$ cat src/rtl/snn_lif_layer.sv
// Leaky integrate-and-fire layer: leak, one pass over the weight memory, then fire.
// Optional refractory behaviour is compiled in with `define SNN_REFRACTORY_EN.

module snn_lif_neuron #(
    parameter int                    V_W        = 12,
    parameter logic signed [V_W-1:0] THRESH     = 64,
    parameter int                    LEAK_SHIFT = 3
) (
    input  logic              clk,
    input  logic              rst_n,
    input  logic              leak_en,
    input  logic              acc_en,
    input  logic              fire_en,
    input  logic signed [7:0] w,
    output logic              spike
);
    logic signed [V_W-1:0] v;
    logic signed [V_W:0]   sum;
    logic signed [V_W-1:0] v_sat;
    logic signed [V_W-1:0] v_leak;
    logic                  refr;
    logic                  fire_hit;

    assign sum    = {v[V_W-1], v} + {{(V_W-7){w[7]}}, w};
    assign v_leak = v - (v >>> LEAK_SHIFT);

    // Top two sum bits disagree only on overflow; clamp to the rail of the true sign.
    always_comb begin
        v_sat = sum[V_W-1:0];
        if (sum[V_W] != sum[V_W-1])
            v_sat = sum[V_W] ? {1'b1, {(V_W-1){1'b0}}} : {1'b0, {(V_W-1){1'b1}}};
    end

    assign fire_hit = !refr && (v >= THRESH);

`ifdef SNN_REFRACTORY_EN
    always_ff @(posedge clk or negedge rst_n) begin
        if (!rst_n)       refr <= 1'b0;
        else if (fire_en) refr <= fire_hit;
    end
`else
    assign refr = 1'b0;
`endif

    always_ff @(posedge clk or negedge rst_n) begin
        if (!rst_n) begin
            v     <= '0;
            spike <= 1'b0;
        end else if (fire_en) begin
            spike <= fire_hit;
            if (fire_hit || refr) v <= '0;
        end else if (leak_en && !refr) begin
            v <= v_leak;
        end else if (acc_en && !refr) begin
            v <= v_sat;
        end
    end
endmodule

module snn_lif_layer #(
    parameter int                    N_IN       = 4,
    parameter int                    N_OUT      = 2,
    parameter int                    V_W        = 12,
    parameter logic signed [V_W-1:0] THRESH     = 12'sd64,
    parameter int                    LEAK_SHIFT = 3
) (
    input  logic                    clk,
    input  logic                    rst_n,
    input  logic                    start,
    input  logic [N_IN-1:0]         in_spikes,
    output logic [3:0]              mem_addr,
    input  logic signed [7:0]       mem_rdata,
    output logic                    busy,
    output logic                    done,
    output logic [N_OUT-1:0]        out_spikes
);
    localparam int N_SYN = N_IN * N_OUT;

    typedef enum logic [2:0] {S_IDLE, S_LEAK, S_SCAN, S_DRAIN, S_FIRE} state_t;

    state_t          state;
    logic [3:0]      idx;
    logic [3:0]      idx_d;
    logic            acc_vld;
    logic [N_IN-1:0] spk_q;

    assign mem_addr = (state == S_SCAN) ? idx : 4'd0;

    always_ff @(posedge clk or negedge rst_n) begin
        if (!rst_n) begin
            state <= S_IDLE;
            idx   <= '0;
            spk_q <= '0;
            busy  <= 1'b0;
            done  <= 1'b0;
        end else begin
            done <= 1'b0;
            case (state)
                S_IDLE: if (start) begin
                    spk_q <= in_spikes;
                    busy  <= 1'b1;
                    state <= S_LEAK;
                end
                S_LEAK: begin
                    idx   <= '0;
                    state <= S_SCAN;
                end
                S_SCAN: begin
                    idx <= idx + 4'd1;
                    if (idx == 4'(N_SYN - 1)) begin
                        idx   <= '0;
                        state <= S_DRAIN;
                    end
                end
                S_DRAIN: state <= S_FIRE;
                S_FIRE: begin
                    done  <= 1'b1;
                    busy  <= 1'b0;
                    state <= S_IDLE;
                end
                default: state <= S_IDLE;
            endcase
        end
    end

    // Memory data lags the address by one edge; idx_d names the weight now on mem_rdata.
    always_ff @(posedge clk or negedge rst_n) begin
        if (!rst_n) begin
            idx_d   <= '0;
            acc_vld <= 1'b0;
        end else begin
            idx_d   <= idx;
            acc_vld <= (state == S_SCAN);
        end
    end

    for (genvar j = 0; j < N_OUT; j++) begin : g_neuron
        logic [N_IN-1:0] hit;
        for (genvar i = 0; i < N_IN; i++) begin : g_syn
            assign hit[i] = spk_q[i] && (idx_d == 4'(j * N_IN + i));
        end
        snn_lif_neuron #(
            .V_W       (V_W),
            .THRESH    (THRESH),
            .LEAK_SHIFT(LEAK_SHIFT)
        ) u_neuron (
            .clk    (clk),
            .rst_n  (rst_n),
            .leak_en(state == S_LEAK),
            .acc_en (acc_vld && (|hit)),
            .fire_en(state == S_FIRE),
            .w      (mem_rdata),
            .spike  (out_spikes[j])
        );
    end
endmodule
$ cat config.mk
export PLATFORM = ihp-sg13g2
export DESIGN_NAME = snn_lif_layer
export DESIGN_NICKNAME = d
export VERILOG_FILES = /design/src/rtl/snn_lif_layer.sv
export SDC_FILE = /design/constraint.sdc
export NUM_CORES = 1
export LEC_CHECK = 0
export BUFFER_PORTS_ARGS = -buffer_cell sg13g2_buf_2
export CAP_MARGIN = 20
export CORE_UTILIZATION = 50
export DETAILED_ROUTE_END_ITERATION = 8
export PLACE_DENSITY = 0.67
export SYNTH_ARGS = -nofsm -noshare
export SYNTH_HDL_FRONTEND = slang
export SYNTH_HIERARCHICAL = 1
export SYNTH_SLANG_ARGS = --single-unit
export TNS_END_PERCENT = 5
$ cat constraint.sdc
create_clock -name clk -period 2.32 [get_ports clk]
set_clock_uncertainty 0.15 [all_clocks]
set_input_delay 0.464 -clock clk [delete_from_list [all_inputs] [get_ports clk]]
set_output_delay 0.464 -clock clk [all_outputs]
set_load 0.01 [all_outputs]
-- Word level (Yosys, flattened, before mapping)
Index checks and enable logic that the tools add are counted.
- word-level logic and storage cells: 80
- bits of input ports: 15
- bits in registers: 44
- output and inout bits: 8
- multiplexer cells: 21
- equality and inequality tests: 18
- $lt $le $gt $ge: 2
- add/subtract/negate cells: 5
- reductions and logical operators: 23
- operators by type and width (cell ; count):
    2-to-1 mux 12 bit ; 12
    adder 12 x 8 -> 13 bit ; 2
    greater-or-equal comparator 12 x 8 -> 1 bit, second input constant ; 2
    subtractor 12 x 9 -> 12 bit ; 2
    == test 4 x 3 -> 1 bit, second input constant ; 5
    case mux 3 bit (4 select lines) ; 1
    logical AND 1 bit ; 10
    AND reduction 2 bit ; 5
    == test 4 x 2 -> 1 bit, second input constant ; 2
    2-to-1 mux 4 bit ; 2
    case mux 4 bit (2 select lines) ; 1
    OR reduction 4 bit ; 2
    == test 3 x 2 -> 1 bit, second input constant ; 2
    2-to-1 mux 3 bit ; 2
    nonzero test 3 bit ; 2
    adder 4 x 1 -> 4 bit, second input constant ; 1
    == test 4 x 1 -> 1 bit, second input constant ; 1
    zero test 4 bit ; 1
    inequality test 2 x 1 -> 1 bit, second input constant ; 2
    inequality test 2 bit, second input constant ; 2
    nonzero test 2 bit ; 2
    == test 3 x 1 -> 1 bit, second input constant ; 1
    == test 3 bit, second input constant ; 1
    zero test 3 bit ; 1
    3 further kinds ; 5

-- Depth between registers and ports, before layout
Gate-level depths: netlist of run 1.
- word-level depth: 7
- gate-level depth with buffers: 10
- gate-level depth less buffers: 9

-- Cells and area by module
Netlist of run 1, hierarchy kept.
- by module, submodules not included (module ; instances ; seq. area each (µm²) ; area each (µm²) ; cells each):
    snn_lif_neuron ; 2 ; 636.9 ; 2904.6 ; 250
    snn_lif_layer ; 1 ; 881.8 ; 1378.9 ; 65

-- Worst setup path after synthesis of run 1
No wires, ideal clock.
- path type: in2reg
- start: input port mem_rdata[0]
- end: register g_neuron[0].u_neuron.v[8]
- arrival time: 1565 ps
- data required time: 2031 ps
- path buffers: 0
- slack: 466 ps
- setup time: 139 ps
- cell stages on the path: 9
- path through: a21o_1 a221oi_1 o21ai_1 a21o_1 nor2_1 a21oi_1 nor3_1 a21oi_1 a221oi_1
- longest elaborated chain between the ends: 6
- elaborated cells between the ends (all ways): 7
- those cells by class: 1 x add/sub; 1 x eq/ne; 5 x mux
- ends and longest elaborated chain (what ; line ; source):
    from (decl) ; 72 ; input logic signed [7:0] mem_rdata,
    adder 12 x 8 -> 13 bit * ; 24 ; assign sum = {v[V_W-1], v} + {{(V_W-7){w[7]}}, w};
    2-to-1 mux 12 bit / inequality test 1 bit (equally long branches) ; 31, 30 ;
    2-to-1 mux 12 bit * ; 30 ; if (sum[V_W] != sum[V_W-1])
    2-to-1 mux 12 bit * ; 54 ; end else if (acc_en && !refr) begin
    2-to-1 mux 12 bit * ; 52 ; end else if (leak_en && !refr) begin
    2-to-1 mux 12 bit * ; 49 ; end else if (fire_en) begin
    to (signal assigned) ; 53 ; v <= v_leak;
    to (signal assigned) ; 55 ; v <= v_sat;
    to (decl) ; 17 ; logic signed [V_W-1:0] v;
Every way passes the cells marked *; elsewhere a longest branch is shown, timed or not. The select of a mux whose other input is x is not followed.
A chain may end at the register's enable or synchronous reset.

-- Worst setup path in the final report of run 1
- start: register g_neuron[1].u_neuron.v[1]
- end: register g_neuron[1].u_neuron.v[10]
- longest elaborated chain between the ends: 6
- elaborated cells between the ends (all ways): 11
- those cells by class: 2 x add/sub; 1 x order compare; 2 x eq/ne; 5 x mux; 1 x reduce/logical
- ends and longest elaborated chain (what ; line):
    from (decl) ; 17
    from (signal assigned) ; 53
    from (signal assigned) ; 55
    adder 12 x 8 -> 13 bit ; 24
    2-to-1 mux 12 bit / inequality test 1 bit (equally long branches) ; 31, 30
    2-to-1 mux 12 bit ; 30
    2-to-1 mux 12 bit ; 54
    2-to-1 mux 12 bit ; 52
    2-to-1 mux 12 bit ; 49
Several ways; a longest one is shown, not always the timed one. The select of a mux whose other input is x is not followed.

==> results.tsv, run 1 <==
stage	metric	value	unit
die	start_util	51.3	%
synth	syn_area	7190	um2
synth	yosys_warnings	5	
global_routing	grt_pass1_vias	3925	
hold_path	hp-start	idx[3]	
sta	max_freq	0.493	GHz
synth	syn_area_per_cell	12.7	um2
sta	period_needed	2.03	ns
setup_path	cp-end-kind	flip-flop	
global_routing	grt_max_degree	9	
final_layout	layout-drive-gt1-share	7.15	%
sta	slew_headroom	83.4	%
synth	ys_seq_elements	44	
drt	drt_iter0_drc	260	
setup_path	critPathLaunchType	flip-flop	
clock_network	post_cts_resized	0	
setup_path	cp-endpoint	g_neuron[1].u_neuron/v[10]	
sta	grt_setup_unrepaired	no	
setup_path	r2r_cells	9	
synth	ys_types	33	
clock_network	cts_sinks	44	
setup_path	reg2reg_slack	0.29	ns
sta	hold_slack	0.0576	ns
sta	drv_fanout	0	
synth	syn_inst	565	
clock_network	cts_buffers	9	
final_layout	final_nets	628	
final_layout	syn_to_final_growth	6.08	%
setup_path	r2r_start	g_neuron[1].u_neuron/v[1]	
global_routing	overflow	0	
place	portBuffers	22	
drt	wl_metal4	778	um
synth	synth-seq-area-share	30.0	%
clock_network	cts_setup_buffers	0	
sta	drv_slew	0	
sta	hold_violations	0	
pwr	power_density	629	nW/um2
setup_path	criticalPathCategory	reg2reg	
drt	postRouteAntennaNets	0	
die	num_rows	31	
setup_path	crit_start	g_neuron[1].u_neuron/v[1]	
clock_network	clock_latency	0.23	ns
job	maxCapViolCount	0	
synth	synth_fp_nets	580	
final_layout	diodes	0	
hold_path	hold_class	reg2reg	
sta	timing.setup.tns	0	ns
synth	yosys.area_share.xor_xnor	10.7	%
drt	metal3WireLength	6.15	mm
status	status	completed	
synth	yosys.area_share.simple	28.1	%
global_routing	grt_pass1_wl	23.3	mm
pwr	design_power_total	4.80	mW
setup_path	reg2reg_to	g_neuron[1].u_neuron/v[10]	
synth	synthMuxAreaShare	2.04	%
drt	drc	0	
clock_network	cts_max_level	3	
synth	synth_comb_area_leader	simple AND/OR/NAND/NOR gates	
die	die_area	24000	um2
setup_path	cp_max_fo	8	
drt	drt-metal2-wl	7.07	mm
synth	synth_compound_area_share	23.0	%
clock_network	clockBufferDepth	2	
drt	routed_wirelength	14.0	mm
global_routing	grtUsageTotal	8.13	%
sta	finalCritPeriodShare	87.4	%
place	dp_hpwl	10.8	mm
final_layout	layout_commonest_cell	nand2_1	
die	die_w	155	um
sta	worst_pin_slew	0.417	ns
clock_network	cts.clk_slew.worst_paths	0.05	ns
sta	setup_viol	0	
setup_path	required	2.27	ns
die	io_pins	23	
global_routing	antenna_found_initial	0	
die	die_h	155	um
die	core	14000	um2
drt	dr.pass1.iters	4	
final_layout	final_area	7630	um2
drt	via_per_inst	6.47	
final_layout	layout_common_cells	nand2_1 (61), o21ai_1 (60), a21oi_1 (48)	
setup_path	cp_data_arrival_time	1.98	ns
pwr	p_leak	428	nW
synth	synthFlopType	dfrbpq_1	
drt	wl_per_cell	22.8	um
place	pre_cts_ws	0.134	ns
place	place_congestion	0.487	
pwr	ir_worst_vdd	11.6	mV
clock_network	cts_tree	done	
drt	num_vias	3977	
die	taps	0	
sta	timing.final.ws_setup	0.292	ns
clock_network	ctsRootBufferMaster	buf_4	
place	placed_area	7470	um2
clock_network	cts_hold_buf	0	
## synth_stat cells (3+ instances only)
library cell	number	area [um2]
nand2_1	61	443
o21ai_1	60	544
a21oi_1	48	435
dfrbpq_1	44	2160
nor2_1	43	312
xnor2_1	41	595
inv_1	40	218
a21o_1	24	305
and2_1	22	200
buf_1	22	160
nand2b_1	20	181
nand3_1	15	136
a221oi_1	14	203
a22oi_1	14	152
nor3_1	14	127
nor2b_1	13	118
or2_1	12	109
xor2_1	12	174
and3_1	7	88.9
mux2_1	6	109
nor4_1	6	65.3
nand4_1	4	43.5
nor2_2	4	43.5
buf_4	3	43.5
nand2_2	3	32.7
nand3b_1	3	38.1
## where the power goes
group	switching, mW	internal, mW
logic	1.53	1.16
registers	0.281	1.49
clock network	0.186	0.148
## state kept, by name, indices dropped and copies added (netlist names)
name	cells
acc_vld	1
idx_d	4
state	3
done	1
spk_q	4
g_neuron.u_neuron/spike	2
busy	1
idx	4
g_neuron.u_neuron/v	24
## logic make-up (layout without fill, tap and decap cells)
family,count (synthesis),count (layout)
and+or+nand+nor,233,233
AOI/OAI and AO/OA,161,161
buffers and inverters,67,117
xor gates and xnor gates,53,53
DFF,44,44
muxes,7,7
## worst max-delay path, stage by stage, from the launching register on
cell      delay (ns)
dfrbpq_1        0.28
nor2b_2         0.16
o21ai_1         0.07
a221oi_1        0.34
o21ai_1         0.21
a22oi_1         0.20
a21oi_1         0.14
nor2_1          0.09
mux2_1          0.17
o21ai_1         0.09
## per-stage QoR
step | instances | util (%)
4_1_cts | 615 | 54.5
2_1_floorplan | 565 | -
3_5_place_dp | 602 | 53.4
3_3_place_gp | 602 | 53.4
5_1_grt | 615 | 54.5
6_report | 615 | 54.5
## final cells by class
class                   count  area [um2]
clock buffers               9         131
fillers                   833        6380
multi-input cells         454        4590
clock inverters             4        21.8
inverters                  40         218
repair buffers             64         506
flip-flops and latches     44        2160
## layer usage
layer   track usage, %  vias up  part of all wire [%]
Metal5               0        -                     0
Metal1               -     2065                     -
Metal4           0.476        0                   5.6
Metal3            12.7      124                    44
Metal2            20.2     1788                    51
## worst min-delay path by stage
stage | endpoint | slack (ns) | depth (start not counted)
after global placement | idx_d[3] | 0.05 | 0
after detailed placement | idx_d[3] | 0.05 | 0
final | idx_d[3] | 0.06 | 0
after floorplan | idx_d[3] | 0.04 | 0
after CTS | idx_d[3] | 0.06 | 0
after global routing | idx_d[3] | 0.07 | 0
(Power assumes the default switching activity.)
==> run 2: changes to the inputs <==
--- a/config.mk
+++ b/config.mk
@@ -9,7 +9,7 @@
 export CAP_MARGIN = 20
 export CORE_UTILIZATION = 50
 export DETAILED_ROUTE_END_ITERATION = 8
-export PLACE_DENSITY = 0.67
+export PLACE_DENSITY = 0.68
 export SYNTH_ARGS = -nofsm -noshare
 export SYNTH_HDL_FRONTEND = slang
 export SYNTH_HIERARCHICAL = 1
==> constraint.sdc (replaced) <==
create_clock -name clk -period 2.6 [get_ports clk]
set_clock_uncertainty 0.15 [all_clocks]
set_input_delay 0.52 -clock clk [delete_from_list [all_inputs] [get_ports clk]]
set_output_delay 0.52 -clock clk [all_outputs]
set_load 0.01 [all_outputs]
==> run 2 against run 1 <==
  * Core utilization down 0.32 points
  * Non-clock buffer count down 6
  * Critical endpoint unchanged
  * Sequential share of layout area up 0.17 points
  * Combinational power decreased by 11%
==> results.tsv, run 2 (synthesis results as in run 1) <==
stage	metric	value	unit	change
drt	via_per_inst	6.47		about the same
job	maxCapViolCount	0		unchanged
pwr	clockPowerShare	6.8	%	-0.2 points
final_layout	largest_register_ffs	24		unchanged
place	placed_area	7430	um2	-0.61%
die	taps	0		unchanged
global_routing	grt_max_degree	9		unchanged
global_routing	grt_pass1_vias	3774		-3.8%
setup_path	critPathLaunchType	primary input		
clock_network	cts_buffers	9		unchanged
sta	finalCritPeriodShare	81.4	%	
pwr	sequentialPowerShare	36.9	%	about the same
place	portBuffers	22		unchanged
pwr	ir_worst_vdd	9.63	mV	-17%
clock_network	ctsRootBufferMaster	buf_4		
global_routing	grt_pass1_wl	22.7	mm	-2.6%
pwr	power.share.combinational	56.3	%	+0.2 points
clock_network	cts_sinks	44		unchanged
sta	grt_setup_unrepaired	no		
die	die_area	24000	um2	unchanged
sta	timing.final.ws_setup	0.482	ns	+0.190 ns
clock_network	post_cts_resized	0		unchanged
die	num_rows	31		unchanged
sta	worst_pin_slew	0.411	ns	-0.00544 ns
global_routing	overflow	0		unchanged
final_layout	regMostFlops	g_neuron.u_neuron/v		
final_layout	layout_commonest_cell	nand2_1		
final_layout	diodes	0		unchanged
sta	drv_fanout	0		unchanged
drt	wl_per_cell	22.4	um	-1.5%
clock_network	cts_tree	done		
final_layout	layout_common_cells	nand2_1 (61), o21ai_1 (60), a21oi_1 (48)		
sta	max_freq	0.472	GHz	
clock_network	cts.clk_slew.worst_paths	0.05	ns	about the same
sta	setup_viol	0		unchanged
drt	num_vias	3940		-0.93%
drt	routed_wirelength	13.7	mm	-2.5%
sta	drv_slew	0		unchanged
drt	drt_iter0_drc	306		+18%
place	dp.cells	596		-1.0%
place	pre_cts_ws	0.286	ns	+0.152 ns
pwr	p_switching	1.77	mW	-12%
pwr	p_leak	428	nW	about the same
pwr	design_power_total	4.25	mW	-11%
pwr	power_density	561	nW/um2	-11%
final_layout	layout-drive-gt1-share	7.06	%	-0.094 points
clock_network	cts_setup_buffers	0		unchanged
drt	postRouteAntennaNets	0		unchanged
setup_path	criticalPathCategory	in2reg		
final_layout	final_area	7580	um2	-0.59%
setup_path	cp-end-kind	flip-flop		
sta	slew_headroom	83.6	%	+0.22 points
status	status	completed		
global_routing	grtUsageTotal	7.87	%	-0.27 points
sta	hold_violations	0		unchanged
global_routing	antenna_found_initial	0		unchanged
place	place_congestion	0.490		+0.70%
setup_path	cp_data_arrival_time	2.08	ns	+0.10 ns
clock_network	cts_max_level	3		unchanged
hold_path	hold_class	reg2reg		
sta	period_needed	2.12	ns	
setup_path	reg2reg_slack	0.52	ns	+0.23 ns
final_layout	instances_no_fill	609		-0.98%
clock_network	cts_hold_buf	0		unchanged
die	die_w	155	um	unchanged
final_layout	syn_to_final_growth	5.45	%	
die	core	14000	um2	unchanged
final_layout	final_nets	622		-0.96%
pwr	p_int	2.48	mW	-11%
pwr	sw_frac_of_total	41.6	%	-0.087 points
die	die_h	155	um	unchanged
die	io_pins	23		unchanged
drt	dr.pass1.iters	4		unchanged
drt	drc	0		unchanged
clock_network	clockBufferDepth	2		unchanged
sta	timing.setup.tns	0	ns	unchanged
setup_path	required	2.56	ns	+0.29 ns
setup_path	cp_max_fo	6		-2
place	dp_hpwl	10.7	mm	-1.3%
clock_network	clock_latency	0.23	ns	about the same
die	start_util	51.3	%	unchanged
-- run 2: changes by cell type in the layout (fill, tap and decap cells not counted), sizes merged --
cell | previous run | this run
buf | 73 | 67
-- run 2: path summary, 6_finish.rpt --
path	cells past startpoint	endpoint	start
min in group asynchronous	1	state[1]	rst_n
max in group asynchronous	4	state[0]	rst_n
max reg2reg	9	g_neuron[0].u_neuron/v[10]	g_neuron[0].u_neuron/v[1]
min reg2reg	0	idx_d[3]	idx[3]
max	11	g_neuron[1].u_neuron/v[10]	mem_rdata[0]
min	0	idx_d[3]	idx[3]
-- run 2: worst max-delay path: stages --
cell and delay [ns]:
buf_2 0.08, buf_1 0.12, a21o_1 0.14, a221oi_1 0.09, o21ai_1 0.24, a21oi_1 0.22
nor4_1 0.27, a21oi_1 0.11, nor3_1 0.11, o21ai_1 0.09, o21ai_1 0.09
-- run 2: area by class of cell --
class                      count  area (um2)
inverter                      40         218
clock inverter                 4        21.8
clock buffer                   9         131
fill                         849        6420
sequential                    44        2160
timing repair buffer          58         461
multi-input combinational    454        4590
-- run 2: power by group through the flow --
stage	clock, mW	sequential [mW]	combinational, mW
after detailed placement	0	1.58	2.36
after global routing	0.330	1.61	2.68
final	0.290	1.57	2.39
after floorplan	0	1.48	1.96
after global placement	0	1.58	2.32
after CTS	0.302	1.57	2.38
-- run 2: per-layer routing --
| layer | wire [um] | global-route usage (%) |
|---|---|---|
| Metal2 | 7110 | 19.5 |
| Metal3 | 6170 | 12.8 |
| Metal4 | 359 | 0 |
| Metal5 | 14 | 0 |
-- run 2: metrics by stage --
stage	util [%]	hold WS [ns]
2_1_floorplan	-	0.0430
3_3_place_gp	53.0	0.0488
3_5_place_dp	53.0	0.0487
4_1_cts	54.1	0.0565
5_1_grt	54.1	0.0638
6_report	54.1	0.0525
==> run 3: changes to the inputs <==
--- a/config.mk
+++ b/config.mk
@@ -5,11 +5,12 @@
 export SDC_FILE = /design/constraint.sdc
 export NUM_CORES = 1
 export LEC_CHECK = 0
+export ABC_AREA = 1
 export BUFFER_PORTS_ARGS = -buffer_cell sg13g2_buf_2
 export CAP_MARGIN = 20
 export CORE_UTILIZATION = 50
 export DETAILED_ROUTE_END_ITERATION = 8
-export PLACE_DENSITY = 0.68
+export PLACE_DENSITY = 0.71
 export SYNTH_ARGS = -nofsm -noshare
 export SYNTH_HDL_FRONTEND = slang
 export SYNTH_HIERARCHICAL = 1
==> constraint.sdc (replaced) <==
create_clock -name clk -period 1.9 [get_ports clk]
set_clock_uncertainty 0.15 [all_clocks]
set_input_delay 0.38 -clock clk [delete_from_list [all_inputs] [get_ports clk]]
set_output_delay 0.38 -clock clk [all_outputs]
set_load 0.01 [all_outputs]
==> run 3 against run 2 <==
  * Via count down 6.3%
  * Non-clock buffer count up 45
  * Core utilization up 4.1 points
  * Wire length down 10%
  * Cell count up 13%
  * Worst setup slack worse by 0.37 ns
  * Highest routed layer is now Metal4
==> results.tsv, run 3 <==
stage	metric	value	unit	change
status	status	completed		
synth	yosys_warnings	5		unchanged
global_routing	overflow	0		unchanged
drt	wl_per_cell	17.8	um	-21%
setup_path	required	1.87	ns	-0.69 ns
synth	syn_area	6960	um2	-3.2%
setup_path	path_buf_inv	3		+1
final_layout	largest_register_ffs	24		unchanged
die	num_rows	30		-3.2%
die	die_area	23400	um2	-2.5%
setup_path	critPathLaunchType	flip-flop		
synth	ys_seq_elements	44		unchanged
final_layout	layout-drive-gt1-share	16.5	%	+9.5 points
die	die_h	153	um	-1.2%
global_routing	grt_max_degree	9		unchanged
sta	period_needed	1.79	ns	
place	dp.cells	656		+10%
setup_path	cp_max_fo	4		-2
final_layout	syn_to_final_growth	11.5	%	
setup_path	cp_data_arrival_time	1.76	ns	-0.32 ns
die	taps	0		unchanged
synth	synth-seq-area-share	31.0	%	+0.98 points
clock_network	cts.clk_slew.worst_paths	0.05	ns	about the same
synth	synth_area_leaders	dfrbpq_1 (31%), nand2_1 (18%), xor2_1 (7.3%), nand2_2 (6.6%), nor2_1 (6.4%)		
sta	setup_viol	0		unchanged
synth	yosys.area_share.xor_xnor	11.5	%	+0.77 points
global_routing	grt_pass1_vias	3717		-1.5%
final_layout	final_nets	703		+13%
drt	drc	0		unchanged
die	io_pins	23		unchanged
place	portBuffers	22		unchanged
die	start_util	52.2	%	+0.86 points
sta	drv_slew	0		unchanged
drt	dr.pass1.iters	4		unchanged
clock_network	cts_sinks	44		unchanged
clock_network	clock_latency	0.23	ns	about the same
final_layout	diodes	0		unchanged
final_layout	layout_commonest_cell	nand2_1		
global_routing	antenna_found_initial	0		unchanged
setup_path	cp-end-kind	flip-flop		
place	pre_cts_ws	-0.146	ns	-0.432 ns
synth	synthMuxAreaShare	0	%	-2.0 points
place	placed_area	7360	um2	-0.90%
synth	synth_compound_area_share	8.24	%	-15 points
place	place_congestion	0.485		-1.0%
synth	yosysMostFrequentCell	nand2_1		
setup_path	slowest_delay	0.22	ns	-0.05 ns
drt	drt_iter0_drc	136		-56%
synth	synth_common_cells	nand2_1 (168), inv_1 (81), nor2_1 (61), dfrbpq_1 (44), nand2_2 (42)		
job	maxCapViolCount	0		unchanged
sta	slew_headroom	86.1	%	+2.5 points
synth	yosys.area_share.simple	38.7	%	+11 points
final_layout	regMostFlops	g_neuron.u_neuron/v		
sta	timing.setup.tns	0	ns	unchanged
global_routing	grt_pass1_wl	20.6	mm	-9.1%
drt	via_per_inst	5.35		-17%
clock_network	cts_tree	done		
sta	grt_setup_unrepaired	yes		
drt	postRouteAntennaNets	0		unchanged
synth	ys_types	22		-33%
hold_path	hold_class	reg2reg		
setup_path	crit_family	simple AND/OR/NAND/NOR gates		
setup_path	criticalPathCategory	reg2reg		
final_layout	final_area	7760	um2	+2.3%
setup_path	crit_chain	buf_2, buf_2, nand2_2, o21ai_1, nand2_1, nand2_2, nand2_2, nand3_1, nand3_1, nand3_1, nand3_1, nand2_2, nand3_1, buf_1, a21oi_2, nor2_2, nor2_2, nand2_2, nand2_1		
die	die_w	153	um	-1.2%
sta	max_freq	0.558	GHz	
clock_network	ctsRootBufferMaster	buf_4		
sta	worst_pin_slew	0.349	ns	-0.0628 ns
synth	syn_inst	591		+4.6%
sta	finalCritPeriodShare	94.3	%	
sta	hold_violations	0		unchanged
drt	routed_wirelength	12.3	mm	-10%
setup_path	critPathSlowestCell	dfrbpq_2		
clock_network	cts_hold_buf	0		unchanged
synth	synth_fp_nets	606		+4.5%
sta	timing.final.ws_setup	0.109	ns	-0.374 ns
synth	synth_comb_area_leader	simple AND/OR/NAND/NOR gates		
synth	synth_top_area_share	31.0	%	+0.98 points
final_layout	instances_no_fill	690		+13%
final_layout	layout_common_cells	nand2_1 (156), inv_1 (84), buf_1 (70)		
place	dp_hpwl	9.79	mm	-8.3%
clock_network	clockBufferDepth	2		unchanged
synth	yosysTopAreaCell	dfrbpq_1		
synth	synthFlopType	dfrbpq_1		
global_routing	grtUsageTotal	7.37	%	-0.50 points
sta	drv_fanout	0		unchanged
synth	syn_area_per_cell	11.8	um2	-7.4%
clock_network	cts_buffers	9		unchanged
die	core	13300	um2	-4.8%
drt	num_vias	3691		-6.3%
clock_network	cts_max_level	3		unchanged
run 3: cell count changes in the layout (fill, tap and decap cells not counted), sizes merged, moves of 21 or more:
| cell | change |
|---|---|
| xnor2 | -21 |
| inv | +41 |
| o21ai | -32 |
| xor2 | +23 |
| nand2 | +146 |
| a21o | -24 |
| buf | +45 |
run 3: cell type report:
class / instances / area, um2
fillers: 791 / 5580
clock buffers: 9 / 131
multi-input cells: 449 / 4130
repair buffers: 103 / 871
flip-flops and latches: 44 / 2170
inverters: 81 / 443
clock inverters: 4 / 21.8
run 3: stage by stage:
step                      hold slack (ns)  util, %
after CTS                          0.0664     56.3
after floorplan                    0.0430        -
final                              0.0634     58.2
after global placement             0.0489     55.2
after global routing               0.0756     58.2
after detailed placement           0.0544     55.2
run 3: final timing paths:
kind | startpoint | to | cells past startpoint | slack, ns
worst min-delay path | idx[2] | idx_d[2] | 0 | 0.06
max in group asynchronous | rst_n | g_neuron[0].u_neuron/v[4] | 3 | 0.93
worst max register to register | g_neuron[0].u_neuron/v[1] | g_neuron[0].u_neuron/v[10] | 19 | 0.11
worst max-delay path | g_neuron[0].u_neuron/v[1] | g_neuron[0].u_neuron/v[10] | 19 | 0.11
min in group asynchronous | rst_n | state[1] | 1 | 0.22
worst min register to register | idx[2] | idx_d[2] | 0 | 0.06
run 3: what timing repair did:
action	CTS	global route
setup buffers	0	21
resized for setup	0	29
setup endpoints to repair	0	24
run 3: kinds of logic (layout without fill, tap and decap cells):
group | after synthesis | after routing
AO/OA/AOI/OAI | 62 | 62
XOR/XNOR | 55 | 55
buffers and inverters | 98 | 197
flip-flops | 44 | 44
AND/OR/NAND/NOR | 332 | 332
run 3: metal layers:
layer / wire [um] / share of wire, % / global-route usage, % / up-vias
Metal2: 6610 / 54 / 18.6 / 1597
Metal1: - / - / - / 2048
Metal5: 0 / 0 / 0 / -
Metal4: 324 / 2.6 / 0.0195 / 0
Metal3: 5340 / 43 / 11.7 / 46
Power of run 3 is not shown: default switching activity piles up to over one toggle a cycle in this logic, so the estimate is an artifact.
